--- src/rtl/led_pattern_sequencer_pkg.sv ---
// Shared encodings and the direction rule for the LED pattern sequencer.
// Pure declarations, no state.
package led_pattern_sequencer_pkg;

  localparam logic [1:0] MODE_HOLD   = 2'b00;
  localparam logic [1:0] MODE_FWD    = 2'b01;
  localparam logic [1:0] MODE_REV    = 2'b10;
  localparam logic [1:0] MODE_BOUNCE = 2'b11;

  localparam logic [0:0] ST_IDLE = 1'b0;
  localparam logic [0:0] ST_RUN  = 1'b1;

  localparam int POS_MAX_DEFAULT = 4;

  // Bounce turns around only at the end it is heading towards; HOLD keeps dir.
  function automatic logic pick_dir(input logic [1:0] mode, input logic [2:0] pos,
                                    input logic [2:0] pos_max, input logic dir);
    logic d;
    d = dir;
    case (mode)
      MODE_FWD: d = 1'b1;
      MODE_REV: d = 1'b0;
      MODE_BOUNCE: begin
        if (pos == pos_max && dir) d = 1'b0;
        else if (pos == 3'd0 && !dir) d = 1'b1;
      end
      default: d = dir;
    endcase
    return d;
  endfunction

endpackage

--- src/rtl/led_pattern_sequencer_step_prescaler.sv ---
// Step prescaler: tick every (TICK_DIV >> speed) enabled cycles, combinational from the count.
// Clears while disabled; a speed change that leaves the count past the new period ticks at once.
module led_pattern_sequencer_step_prescaler
  import led_pattern_sequencer_pkg::*;
#(
  parameter int TICK_DIV = 50000000
) (
  input  logic       i_clk,
  input  logic       i_rst,
  input  logic       i_en,
  input  logic [1:0] i_speed,
  output logic       o_tick
);

  localparam int CW = $clog2(TICK_DIV + 1);
  localparam logic [CW-1:0] DIV = CW'(TICK_DIV);

  logic [CW-1:0] r_count;
  logic [CW-1:0] w_last;

  assign w_last = (DIV >> i_speed) - CW'(1);
  assign o_tick = i_en && (r_count >= w_last);

  always_ff @(posedge i_clk) begin
    if (i_rst || !i_en || o_tick) r_count <= '0;
    else                          r_count <= r_count + CW'(1);
  end

endmodule

--- src/rtl/led_pattern_sequencer.sv ---
// Drives step/w for the 5-position pattern FSM from a prescaler (RUN) or a button (IDLE).
// Every output is registered one cycle after its request; no backpressure from the pattern FSM.
module led_pattern_sequencer
  import led_pattern_sequencer_pkg::*;
#(
  parameter int TICK_DIV = 50000000,
  parameter int POS_MAX  = POS_MAX_DEFAULT
) (
  input  logic       i_clk,
  input  logic       i_rst,
  input  logic       i_run,
  input  logic [1:0] i_mode,
  input  logic [1:0] i_speed,
  input  logic       i_step_btn,
  input  logic [2:0] i_pos,
  output logic       o_step,
  output logic       o_w,
  output logic       o_pattern_rst,
  output logic       o_dir
);

  localparam logic [2:0] POS_MAX_L = 3'(POS_MAX);

  logic [0:0] r_state;
  logic       r_btn_prev;
  logic       r_step;
  logic       r_w;
  logic       r_pattern_rst;
  logic       r_dir;

  logic w_en;
  logic w_tick;
  logic w_btn_edge;
  logic w_req;
  logic w_illegal;
  logic w_d;

  // Gating with i_run clears the count on the same edge that leaves RUN.
  assign w_en = (r_state == ST_RUN) && i_run;

  led_pattern_sequencer_step_prescaler #(
    .TICK_DIV(TICK_DIV)
  ) u_prescaler (
    .i_clk  (i_clk),
    .i_rst  (i_rst),
    .i_en   (w_en),
    .i_speed(i_speed),
    .o_tick (w_tick)
  );

  assign w_btn_edge = i_step_btn && !r_btn_prev;
  assign w_req      = (r_state == ST_RUN) ? (w_tick && (i_mode != MODE_HOLD))
                                          : (w_btn_edge && !i_run);
  assign w_illegal  = i_pos > POS_MAX_L;
  assign w_d        = pick_dir(i_mode, i_pos, POS_MAX_L, r_dir);

  always_ff @(posedge i_clk) begin
    if (i_rst) begin
      r_state       <= ST_IDLE;
      r_btn_prev    <= 1'b0;
      r_step        <= 1'b0;
      r_w           <= 1'b1;
      r_pattern_rst <= 1'b0;
      r_dir         <= 1'b1;
    end else begin
      r_btn_prev <= i_step_btn;
      case (r_state)
        ST_IDLE: if (i_run)  r_state <= ST_RUN;
        default: if (!i_run) r_state <= ST_IDLE;
      endcase
      r_step        <= w_req && !w_illegal;
      r_pattern_rst <= w_req && w_illegal;
      if (w_req) begin
        if (w_illegal) begin
          r_dir <= 1'b1;
        end else begin
          r_w   <= w_d;
          r_dir <= w_d;
        end
      end
    end
  end

  assign o_step        = r_step;
  assign o_w           = r_w;
  assign o_pattern_rst = r_pattern_rst;
  assign o_dir         = r_dir;

endmodule
--- config.mk ---
export PLATFORM = asap7
export DESIGN_NAME = led_pattern_sequencer
export DESIGN_NICKNAME = d
export VERILOG_FILES = /design/src/rtl/led_pattern_sequencer_pkg.sv /design/src/rtl/led_pattern_sequencer_step_prescaler.sv /design/src/rtl/led_pattern_sequencer.sv
export SDC_FILE = /design/constraint.sdc
export NUM_CORES = 1
export LEC_CHECK = 0
export CORE_MARGIN = 3
export CORE_UTILIZATION = 35
export CORNER = TC
export CTS_BUF_LIST = BUFx2_ASAP7_75t_R
export DETAILED_ROUTE_END_ITERATION = 8
export DONT_BUFFER_PORTS = 1
export PLACE_DENSITY = 0.53
export SYNTH_ARGS = -nofsm -noshare
export SYNTH_HDL_FRONTEND = slang
export SYNTH_SLANG_ARGS = --single-unit
--- constraint.sdc ---
# times in ps, capacitances in fF
create_clock -name i_clk -period 830 [get_ports i_clk]
set_input_delay 83 -clock i_clk [delete_from_list [all_inputs] [get_ports i_clk]]
set_output_delay 83 -clock i_clk [all_outputs]
set_load 3 [all_outputs]
# Word-level counts from Yosys, hierarchy flattened

Cells that the tools add are included.

Register bits: 32
Word-level logic and storage cells: 42
Output and inout bits: 4

Order comparisons: 2
Bitwise logic cells: 1
Eq/ne operators: 4
Reduce and logical (&&, ||, !) cells: 19
Muxes and demuxes: 6
$add $sub $neg: 2
Shift operators: 1

Operator list:

| kind                    | count |
|---|---|
| $add A26 B1 Y26 const B | 1 |
| $ge A26 B26 Y1          | 1 |
| $shr A26 B2 Y26 const A | 1 |
| $sub A26 B1 Y26 const B | 1 |
| $logic_and A1 B1 Y1     | 9 |
| $logic_not A1 Y1        | 5 |
| $mux W1                 | 5 |
| $eq A2 B2 Y1 const B    | 2 |
| $eq A3 B3 Y1 const B    | 1 |
| $gt A3 B3 Y1 const B    | 1 |
| $logic_not A3 Y1        | 1 |
| $pmux W1 S3             | 1 |
| $eq A2 B1 Y1 const B    | 1 |
| $logic_or A1 B1 Y1      | 2 |
| $reduce_and A2 Y1       | 1 |
| $reduce_bool A2 Y1      | 1 |
| $not A1 Y1              | 1 |

# Longest topological paths before layout

Gate-level depths: netlist (run 1).

Word-level depth: 7
Gate-level depth with buffers: 10
Gate-level depth less buffers: 7

# Hierarchy

Synthesis (run 1) repeated with hierarchy kept, for this count alone.

Cell total of the unflattened synthesis: 215
Area total of the unflattened synthesis: 27.075 µm²

By module, submodules not included:

| module                               | times used | cells an instance | area each (µm²) | seq. area each (µm²) |
|---|---|---|---|---|
| led_pattern_sequencer_step_prescaler | 1          | 181               | 23.022          | 7.582 |
| led_pattern_sequencer                | 1          | 34                | 4.053           | 1.750 |

# Least setup slack after synthesis (run 1)

No wires, ideal clock.

Kind: input port to flip-flop
Start: input port i_speed[0]
End: register u_prescaler.r_count[10]
Data required time: 809.6 ps
Data arrival time: 374.6 ps
Buffers on the path: 3
Library setup time: 20.4 ps
Path slack: 435.1 ps
Stages on the path: 10
Cells stage by stage: BUFx2 BUFx2 INVx1 AND5x1 AOI211x1 OA211x2 AO21x1 AND4x1 BUFx2 AND3x1

Word-level cells in the longest chain between the ends: 5

Ends and longest elaborated chain:

| item                 | RTL line                                   | source |
|---|---|---|
| start, declared      | led_pattern_sequencer.sv:13                | `input logic [1:0] i_speed,` |
| $shr A26 B2 Y26      | led_pattern_sequencer_step_prescaler.sv:21 | `assign w_last = (DIV >> i_speed) - CW'(1);` |
| $sub A26 B1 Y26      | led_pattern_sequencer_step_prescaler.sv:21 |  |
| $ge A26 B26 Y1       | led_pattern_sequencer_step_prescaler.sv:22 | `assign o_tick = i_en && (r_count >= w_last);` |
| $logic_and A1 B1 Y1  | led_pattern_sequencer_step_prescaler.sv:22 |  |
| $logic_or A1 B1 Y1   | led_pattern_sequencer_step_prescaler.sv:25 | `if (i_rst \|\| !i_en \|\| o_tick) r_count <= '0;` |
| end signal, assigned | led_pattern_sequencer_step_prescaler.sv:26 | `else r_count <= r_count + CW'(1);` |
| end, declared        | led_pattern_sequencer_step_prescaler.sv:18 | `logic [CW-1:0] r_count;` |

Every way passes these cells.
A chain may end at the register's enable or synchronous reset.

# Worst setup path after layout (run 1)

Start: register u_prescaler.r_count[0]
End: register u_prescaler.r_count[23]

Word-level cells in the longest chain between the ends: 3

Ends and longest elaborated chain:

| item                | RTL line |
|---|---|
| $ge A26 B26 Y1      | led_pattern_sequencer_step_prescaler.sv:22 |
| $logic_and A1 B1 Y1 | led_pattern_sequencer_step_prescaler.sv:22 |
| $logic_or A1 B1 Y1  | led_pattern_sequencer_step_prescaler.sv:25 |

Parallel ways exist; a longest one is shown, timed or not.

==> flow_summary.json, run 1 <==
{
  "run_status": "completed",
  "pin_count_of_the_biggest_net_entering_global_routing": 27,
  "core_sq_um": 72.3,
  "remaining_drc_errors": 0,
  "finalNetCount": 223,
  "placement.io_buffers": 0,
  "row_count": 31,
  "tightest_slew_ps": 190,
  "async_reset_ff_share_pct": 0,
  "drive_above_1_share_pct": 23.0,
  "placement.setup.worst_slack_ps": 415,
  "p_clk_share_pct": 32.4,
  "post_cts_hold_buffer_count": 0,
  "worst_ir_drop_vdd_uv": 660,
  "grt_setup_unrepaired": "no",
  "num-fill-cells": 363,
  "report.final.slew_viol_count": 0,
  "min_path_cells": 1,
  "synth_largest_type_area_fraction_pct": 35.2,
  "grt-ovfl-total": 0,
  "synth.top_cells.by_area": "DFFHQNx1_ASAP7_75t_R 35%, AND3x1_ASAP7_75t_R 7.9%, NAND2x1_ASAP7_75t_R 7.6%",
  "count_of_buffers_added_by_post_cts_timing_repair_for_setup": 0,
  "routedWlPerCell_um": 1.71,
  "cts_root_buffer": "BUFx2_ASAP7_75t_R",
  "worst_clock_skew_ps": 5.21,
  "mappedNetlistArea_sq_um": 26.5,
  "die_w_um": 14.7,
  "crit_type": "reg2reg",
  "drt_wl_total_um": 470,
  "cp-end-kind": "flop",
  "critPathMaxFanout": 7,
  "floorplan.die.height_um": 14.7,
  "hold_ws_ps": 29.1,
  "insertedDiodeCount": 0,
  "p_seq_share_pct": 62.3,
  "detail_route.first_pass.iterations": 4,
  "post-place-cells": 267,
  "layout_common_cells": "32 x DFFHQNx1_ASAP7_75t_R, 24 x AND3x1_ASAP7_75t_R, 23 x NAND2x1_ASAP7_75t_R, 19 x INVx1_ASAP7_75t_R, 15 x OR3x1_ASAP7_75t_R",
  "tritoncts": "done",
  "sequential_fraction_of_the_synthesis_area_pct": 35.2,
  "postSynthCellCount": 213,
  "compound_gate_portion_of_the_synthesized_area_pct": 16.0,
  "clockBufferDepth": 2,
  "mostFrequentLayoutCell": "DFFHQNx1_ASAP7_75t_R",
  "initial_standard_cell_utilization_of_the_core_pct": 36.7,
  "clkLatencyLatePin_ps": 52,
  "register_area_sq_um": 9.33,
  "grt_pass1_wl_um": 743,
  "cts.repair.resized": 0,
  "switching_share_pct": 24.5,
  "stdcell_area_sq_um": 28.3,
  "multiInputGateArea_sq_um": 15.8,
  "post-route-period-util_pct": 49.7,
  "cts.clk_slew.worst_paths_ps": 32,
  "required_ps": 871,
  "intPower_mw": 0.0554,
  "crit_arrival_ps": 453,
  "tritoncts.num_buffers": 5,
  "reg2reg_setup_slack_ps": 417,
  "critical-path-max-stage-delay_ps": 73,
  "groute.usage.overall_pct": 2.64,
  "slew-limit-headroom_pct": 40.8,
  "maxCapViolations": 0,
  "combPwrFrac_pct": 5.3,
  "nets_in_the_synthesized_netlist": 224,
  "cellPowerDensity_mw_per_mm2": 2590,
  "synth_top_area_cell": "DFFHQNx1_ASAP7_75t_R",
  "route.antenna.remaining_nets": 0,
  "gp_congestion": 0.547,
  "leakage_nw": 23.8,
  "syn_avg_cell_area_sq_um": 0.125,
  "grt_pass1_vias": 1551,
  "synth_cell_type_count": 32,
  "yosys_most_used_dff": "DFFHQNx1_ASAP7_75t_R",
  "synth-simple-area-share_pct": 38.8,
  "yosys.area_share.adder_pct": 0.495,
  "cts_max_level": 2,
  "vias": 1785,
  "ys_seq_elements": 32,
  "worst_path_cell_trace": "OR5x1 > OR4x1 > OR4x1 > OR5x1 > OR2x2 > XOR2x2 > AND2x4",
  "setup_tns_ps": 0,
  "combinational_family_with_the_most_area_after_synthesis": "simple AND/OR/NAND/NOR gates",
  "net-switching-power_mw": 0.0180,
  "rr_worst_depth": 7,
  "syn_to_final_growth_pct": 6.76,
  "setup_ws_ps": 417,
  "initialDrtViolationCount": 45,
  "ys.warnings.count": 1,
  "crit_path_start_kind": "flop",
  "via_per_inst": 6.49,
  "final-instance-count-excl-fill": 275,
  "dieArea_sq_um": 216,
  "fmaxAchievable_mhz": 2420,
  "finalSetupViolCount": 0,
  "min_path_type": "in2reg",
  "post-route-min-period_ps": 413,
  "yosys.area_share.xor_xnor_pct": 4.23,
  "final_hold_viol_count": 0,
  "io-pin-count": 15,
  "clock_sink_count": 32,
  "detailed_placer_s_ending_hpwl_um": 347,
  "slowest_stage": "DFFHQNx1_ASAP7_75t_R",
  "dpl-instance-area_sq_um": 27.7
}
==> routing by layer <==
metal  share of wire [%]  up-vias  GRT usage (%)  wire length [um]
M4                   6.2       10           1.18                29
M1                     -      751              -                 -
M5                   1.7        0          0.637                 8
M7                     0        -              0                 0
M6                     0        0              0                 0
M2                    49      968           6.79               232
M3                    42       56           4.32               198
==> cells in the mapped netlist, types with 4 or more instances <==
master	instances
NOR2x1_ASAP7_75t_R	4
AO21x1_ASAP7_75t_R	13
OAI21x1_ASAP7_75t_R	5
OR4x1_ASAP7_75t_R	9
BUFx2_ASAP7_75t_R	8
INVx1_ASAP7_75t_R	19
XOR2x2_ASAP7_75t_R	4
AND3x1_ASAP7_75t_R	24
AND2x2_ASAP7_75t_R	11
DFFHQNx1_ASAP7_75t_R	32
NAND2x1_ASAP7_75t_R	23
AND4x1_ASAP7_75t_R	5
OR3x1_ASAP7_75t_R	15
OR5x1_ASAP7_75t_R	4
OR2x2_ASAP7_75t_R	11
==> flip-flops by register name, summed over array words and instances, names as in the netlist <==
signal and count:
r_state 1, o_pattern_rst 1, o_dir 1, o_step 1, r_btn_prev 1, u_prescaler.r_count 26, o_w 1
==> through the flow <==
stage	power, mW	utilization (%)
2_1_floorplan	0.0523	-
3_3_place_gp	0.0517	38.4
3_5_place_dp	0.0517	38.4
4_1_cts	0.0740	39.2
5_1_grt	0.0758	39.2
6_report	0.0734	39.2
==> worst max-delay path, delay by kind of cell, from the launching register on <==
family                    cells  cell delay, ps
xor gates and xnor gates      1              36
and+or+nand+nor               6             292
DFF                           1              73
==> cell type report <==
class	instances	share of cell area, %
multi-input cells	154	55.7
flip-flops and latches	32	33.0
well taps	62	6.39
inverters	19	2.94
clock buffers	6	1.54
clock inverters	2	0.463
==> power by group through the flow <==
stage	registers, mW	clock network, mW	logic [mW]
2_1_floorplan	0.0478	0	0.00452
3_3_place_gp	0.0478	0	0.00395
3_5_place_dp	0.0478	0	0.00392
4_1_cts	0.0458	0.0243	0.00393
5_1_grt	0.0458	0.0259	0.00414
6_report	0.0458	0.0238	0.00390
==> logic make-up (layout without fill, tap and decap cells) <==
| group | after synthesis | count (layout) |
|---|---|---|
| and+or+nand+nor | 111 | 111 |
| AOI/OAI and AO/OA | 35 | 35 |
| DFF | 32 | 32 |
| buffers and inverters | 27 | 27 |
| xor gates and xnor gates | 7 | 7 |
| adders and majority gates | 1 | 1 |
==> worst paths after layout <==
check / start / to
worst max-delay path: u_prescaler.r_count[0] / u_prescaler.r_count[23]
worst min-delay path: i_step_btn / r_btn_prev
worst max register to register: u_prescaler.r_count[0] / u_prescaler.r_count[23]
worst min register to register: o_w / o_w
(Power assumes the default switching activity.)
==> inputs of run 2 (changes only) <==
- clock period: 830 -> 401 ps (I/O delays scaled with it)
==> run 2 against run 1 <==
Net effect:
- maximum frequency grew 11%
- global-route usage up 0.14 points
- count of clock-buffer cells in the layout unchanged
- non-clock buffer count is 11 higher
- largest power group unchanged
==> flow_summary.json, run 2 (same netlist as run 1, synthesis figures left out) <==
{
  "run_status": "completed",
  "drt_wl_total_um": 484,
  "min_path_type": "in2reg",
  "cts.clk_slew.worst_paths_ps": 30,
  "groute.layer.m2.usage_pct": 6.76,
  "initialDrtViolationCount": 40,
  "placement.io_buffers": 0,
  "crit_path_start_kind": "flop",
  "io-pin-count": 15,
  "fmaxAchievable_mhz": 2700,
  "detailroute.wirelength.m4_um": 40,
  "count_of_buffers_added_by_post_cts_timing_repair_for_setup": 0,
  "grt_pass1_wl_um": 798,
  "row_count": 31,
  "detailed_placer_s_ending_hpwl_um": 364,
  "leakage_nw": 25.7,
  "maxCapViolations": 0,
  "tightest_slew_ps": 81.7,
  "post-route-min-period_ps": 370,
  "vias": 1839,
  "drive_above_1_share_pct": 26.5,
  "largest_register_ffs": 26,
  "final_hold_viol_count": 0,
  "die_w_um": 14.7,
  "layout_common_cells": "32 x DFFHQNx1_ASAP7_75t_R, 24 x AND3x1_ASAP7_75t_R, 23 x NAND2x1_ASAP7_75t_R, 19 x INVx1_ASAP7_75t_R, 15 x OR3x1_ASAP7_75t_R",
  "required_ps": 440,
  "initial_standard_cell_utilization_of_the_core_pct": 36.7,
  "post-route-period-util_pct": 92.4,
  "slew-limit-headroom_pct": 74.5,
  "num-fill-cells": 367,
  "clockBufferDepth": 2,
  "grt_pass1_vias": 1646,
  "worst_clock_skew_ps": 5.23,
  "route.antenna.remaining_nets": 0,
  "cp-end-kind": "flop",
  "grt-ovfl-total": 0,
  "cellPowerDensity_mw_per_mm2": 5150,
  "setup_ws_ps": 30.6,
  "gp_congestion": 0.519,
  "regMostFlops": "u_prescaler.r_count",
  "tritoncts": "done",
  "finalNetCount": 234,
  "m4_usage_pct": 1.49,
  "core_sq_um": 72.3,
  "insertedDiodeCount": 0,
  "groute.usage.overall_pct": 2.78,
  "via_per_inst": 6.45,
  "cts_max_level": 2,
  "post-route-util_pct": 40.3,
  "mostFrequentLayoutCell": "DFFHQNx1_ASAP7_75t_R",
  "critPathMaxFanout": 4,
  "hold_ws_ps": 3.34,
  "busiest_layer": "M2",
  "wl_m3_um": 202,
  "finalSetupViolCount": 0,
  "grt_setup_unrepaired": "no",
  "detail_route.first_pass.iterations": 2,
  "remaining_drc_errors": 0,
  "crit_arrival_ps": 410,
  "floorplan.die.height_um": 14.7,
  "tritoncts.num_buffers": 5,
  "m3_usage_pct": 4.60,
  "syn_to_final_growth_pct": 10.0,
  "clock_sink_count": 32,
  "clkLatencyLatePin_ps": 51,
  "pin_count_of_the_biggest_net_entering_global_routing": 27,
  "worst_ir_drop_vdd_uv": 1100,
  "setup_tns_ps": 0,
  "placement.setup.worst_slack_ps": 34.8,
  "wirelength_m2_um": 228,
  "cts_root_buffer": "BUFx2_ASAP7_75t_R",
  "crit_type": "reg2reg",
  "routedWlPerCell_um": 1.70,
  "report.final.slew_viol_count": 0,
  "dieArea_sq_um": 216
}
## run 2: changes by cell type in the layout (fill, tap and decap cells not counted)
cell / delta
INVx3_ASAP7_75t_R: -1
BUFx3_ASAP7_75t_R: +9
BUFx2_ASAP7_75t_R: +2
## run 2: area by class of cell
type / instances / area, sq um / share of cell area [%]
multi-input cells: 154 / 15.8 / 54.1
flip-flops and latches: 32 / 9.33 / 32.0
well taps: 62 / 1.81 / 6.20
repair buffers: 11 / 0.933 / 3.20
inverters: 19 / 0.831 / 2.85
clock buffers: 6 / 0.437 / 1.50
clock inverters: 1 / 0.0583 / 0.200
## run 2: metrics by stage
stage | cells | cell area [sq um] | total power, mW
final | 285 | 29.2 | 0.150
after global routing | 285 | 29.2 | 0.155
after CTS | 285 | 29.2 | 0.151
after detailed placement | 276 | 28.5 | 0.107
after global placement | 276 | 28.5 | 0.107
after floorplan | 213 | 26.5 | 0.108
## run 2: repair_timing
action,4_1_cts,5_1_grt
hold buffers,2,0
endpoints found under the hold margin,2,0
gates resized for setup,0,0
## run 2: routing by layer
layer	vias to the layer above	part of all wire, %
M1	772	-
M3	62	42
M5	0	2.7
M4	13	8.3
M7	-	0
M6	0	0
M2	992	47
## run 2: path summary, 6_finish.rpt
path,startpoint,endpoint,slack [ps],cells after the start
worst max register to register,u_prescaler.r_count[2],u_prescaler.r_count[23],31,7
worst min-delay path,i_pos[2],o_pattern_rst,3,2
worst max-delay path,u_prescaler.r_count[2],u_prescaler.r_count[23],31,7
worst min register to register,o_w,o_w,67,2
## run 2: critical path, cell delays in order (launching register included)
cell                  delay, ps
DFFHQNx1_ASAP7_75t_R         68
OR5x1_ASAP7_75t_R            54
OR4x1_ASAP7_75t_R            44
OR4x1_ASAP7_75t_R            43
OR5x1_ASAP7_75t_R            62
OR2x2_ASAP7_75t_R            35
XOR2x2_ASAP7_75t_R           36
AND2x4_ASAP7_75t_R           18
## run 2: where the power goes
group,internal (mW),leakage [nW],switching [mW],total [mW]
sequential,0.0943,7.01,0.000314,0.0946
combinational,0.00415,18.2,0.00457,0.00873
clock,0.0158,0.460,0.0310,0.0468
total,0.114,25.7,0.0359,0.150
==> inputs of run 3 (changes only) <==
- CELL_PAD_IN_SITES_DETAIL_PLACEMENT: default -> 1
- CELL_PAD_IN_SITES_GLOBAL_PLACEMENT: default -> 1
- CORE_MARGIN: 3 -> 1
- PLACE_DENSITY: 0.53 -> 0.63
==> run 3 against run 2 <==
Net effect:
- register-to-register slack worse by 21 ps
- highest routed layer unchanged
- total power is 2.2% higher
- sequential cell count stayed put
- worst setup slack got worse by 21 ps
- sequential share of layout area decreased by 0.44 points
==> flow_summary.json, run 3 (same netlist as run 1, synthesis figures left out) <==
{
  "num-fill-cells": 454,
  "required_ps": 440,
  "leakage_nw": 26.4,
  "placement.io_buffers": 0,
  "grt_setup_unrepaired": "no",
  "drt_wl_total_um": 485,
  "clock_sink_count": 32,
  "fmaxAchievable_mhz": 2560,
  "worst_ir_drop_vdd_uv": 1240,
  "post-route-period-util_pct": 97.5,
  "critPathMaxFanout": 7,
  "finalNetCount": 238,
  "route.antenna.remaining_nets": 0,
  "detailed_placer_s_ending_hpwl_um": 354,
  "grt_pass1_wl_um": 805,
  "worst_clock_skew_ps": 4.33,
  "crit_type": "reg2reg",
  "largest_register_ffs": 26,
  "syn_to_final_growth_pct": 11.5,
  "pin_count_of_the_biggest_net_entering_global_routing": 27,
  "crit_path_start_kind": "flop",
  "clockBufferDepth": 2,
  "clkLatencyLatePin_ps": 51,
  "grt-ovfl-total": 0,
  "slew-limit-headroom_pct": 77.9,
  "crit_arrival_ps": 430,
  "detail_route.first_pass.iterations": 2,
  "tightest_slew_ps": 70.7,
  "cts_max_level": 2,
  "post-route-util_pct": 40.9,
  "io-pin-count": 15,
  "run_status": "completed",
  "vias": 1861,
  "dieArea_sq_um": 115,
  "initialDrtViolationCount": 60,
  "final_hold_viol_count": 0,
  "cts.clk_slew.worst_paths_ps": 30,
  "gp_congestion": 0.539,
  "maxCapViolations": 0,
  "grt_pass1_vias": 1769,
  "remaining_drc_errors": 0,
  "tritoncts": "done",
  "cp-end-kind": "flop",
  "post-route-min-period_ps": 391,
  "mostFrequentLayoutCell": "DFFHQNx1_ASAP7_75t_R",
  "report.final.slew_viol_count": 0,
  "regMostFlops": "u_prescaler.r_count",
  "die_w_um": 10.7,
  "cts_root_buffer": "BUFx2_ASAP7_75t_R",
  "initial_standard_cell_utilization_of_the_core_pct": 36.7,
  "row_count": 31,
  "floorplan.die.height_um": 10.7,
  "insertedDiodeCount": 0,
  "cellPowerDensity_mw_per_mm2": 5190,
  "groute.usage.overall_pct": 5.52,
  "min_path_type": "in2reg",
  "routedWlPerCell_um": 1.67,
  "setup_tns_ps": 0,
  "tritoncts.num_buffers": 5,
  "via_per_inst": 6.42,
  "finalSetupViolCount": 0,
  "drive_above_1_share_pct": 28.1,
  "core_sq_um": 72.3,
  "layout_common_cells": "32 x DFFHQNx1_ASAP7_75t_R, 24 x AND3x1_ASAP7_75t_R, 23 x NAND2x1_ASAP7_75t_R, 19 x INVx1_ASAP7_75t_R, 15 x OR3x1_ASAP7_75t_R"
}
-- run 3: final cells by class --
cell class	count	area [sq um]	share of cell area [%]
Tap cell	62	1.81	6.11
Sequential cell	32	9.33	31.5
Multi-Input combinational cell	154	15.8	53.3
Inverter	19	0.831	2.81
Timing Repair Buffer	15	1.27	4.29
Clock inverter	1	0.0583	0.197
Clock buffer	7	0.510	1.72
-- run 3: report_power, final --
part	switching, mW	leakage [nW]	total (mW)	internal (mW)
logic	0.00459	18.9	0.00889	0.00428
registers	0.000315	7.01	0.0946	0.0943
clock network	0.0317	0.529	0.0499	0.0182
total	0.0367	26.4	0.153	0.117
-- run 3: stage by stage --
| step | worst slack, ps | power (mW) | instance area [sq um] | hold slack [ps] | cells |
|---|---|---|---|---|---|
| after detailed placement | 13.7 | 0.107 | 28.8 | 47.5 | 279 |
| after global placement | 22.4 | 0.107 | 28.8 | 47.4 | 279 |
| after global routing | 3.22 | 0.158 | 29.6 | 1.35 | 290 |
| after floorplan | 10.7 | 0.108 | 26.5 | 47.1 | 213 |
| final | 10.0 | 0.153 | 29.6 | 5.50 | 290 |
| after CTS | 9.55 | 0.155 | 29.5 | 1.71 | 289 |
-- run 3: critical path: stages (launching register included) --
cell	delay, ps
DFFHQNx1_ASAP7_75t_R	64
OR5x1_ASAP7_75t_R	56
OR4x1_ASAP7_75t_R	58
OR4x1_ASAP7_75t_R	48
OR5x1_ASAP7_75t_R	62
OR2x2_ASAP7_75t_R	35
XOR2x2_ASAP7_75t_R	35
AND2x4_ASAP7_75t_R	18
-- run 3: routing by layer --
| layer | global-route usage [%] | routed length [um] |
|---|---|---|
| M7 | 0 | 0 |
| M6 | 0 | 0 |
| M5 | 1.84 | 11 |
| M4 | 2.20 | 33 |
| M3 | 10.1 | 219 |
| M2 | 12.8 | 220 |
-- run 3: what timing repair did --
action | CTS | global route
resized for setup | 0 | 0
hold buffers | 2 | 1
endpoints found under the hold margin | 2 | 1
setup buffers | 0 | 0
-- run 3: path summary, 6_finish.rpt --
path	end	slack (ps)	depth (start not counted)	start
max	u_prescaler.r_count[23]	10	7	u_prescaler.r_count[3]
min	o_step	5	2	i_rst
min reg2reg	o_w	67	2	o_w
max reg2reg	u_prescaler.r_count[23]	10	7	u_prescaler.r_count[3]
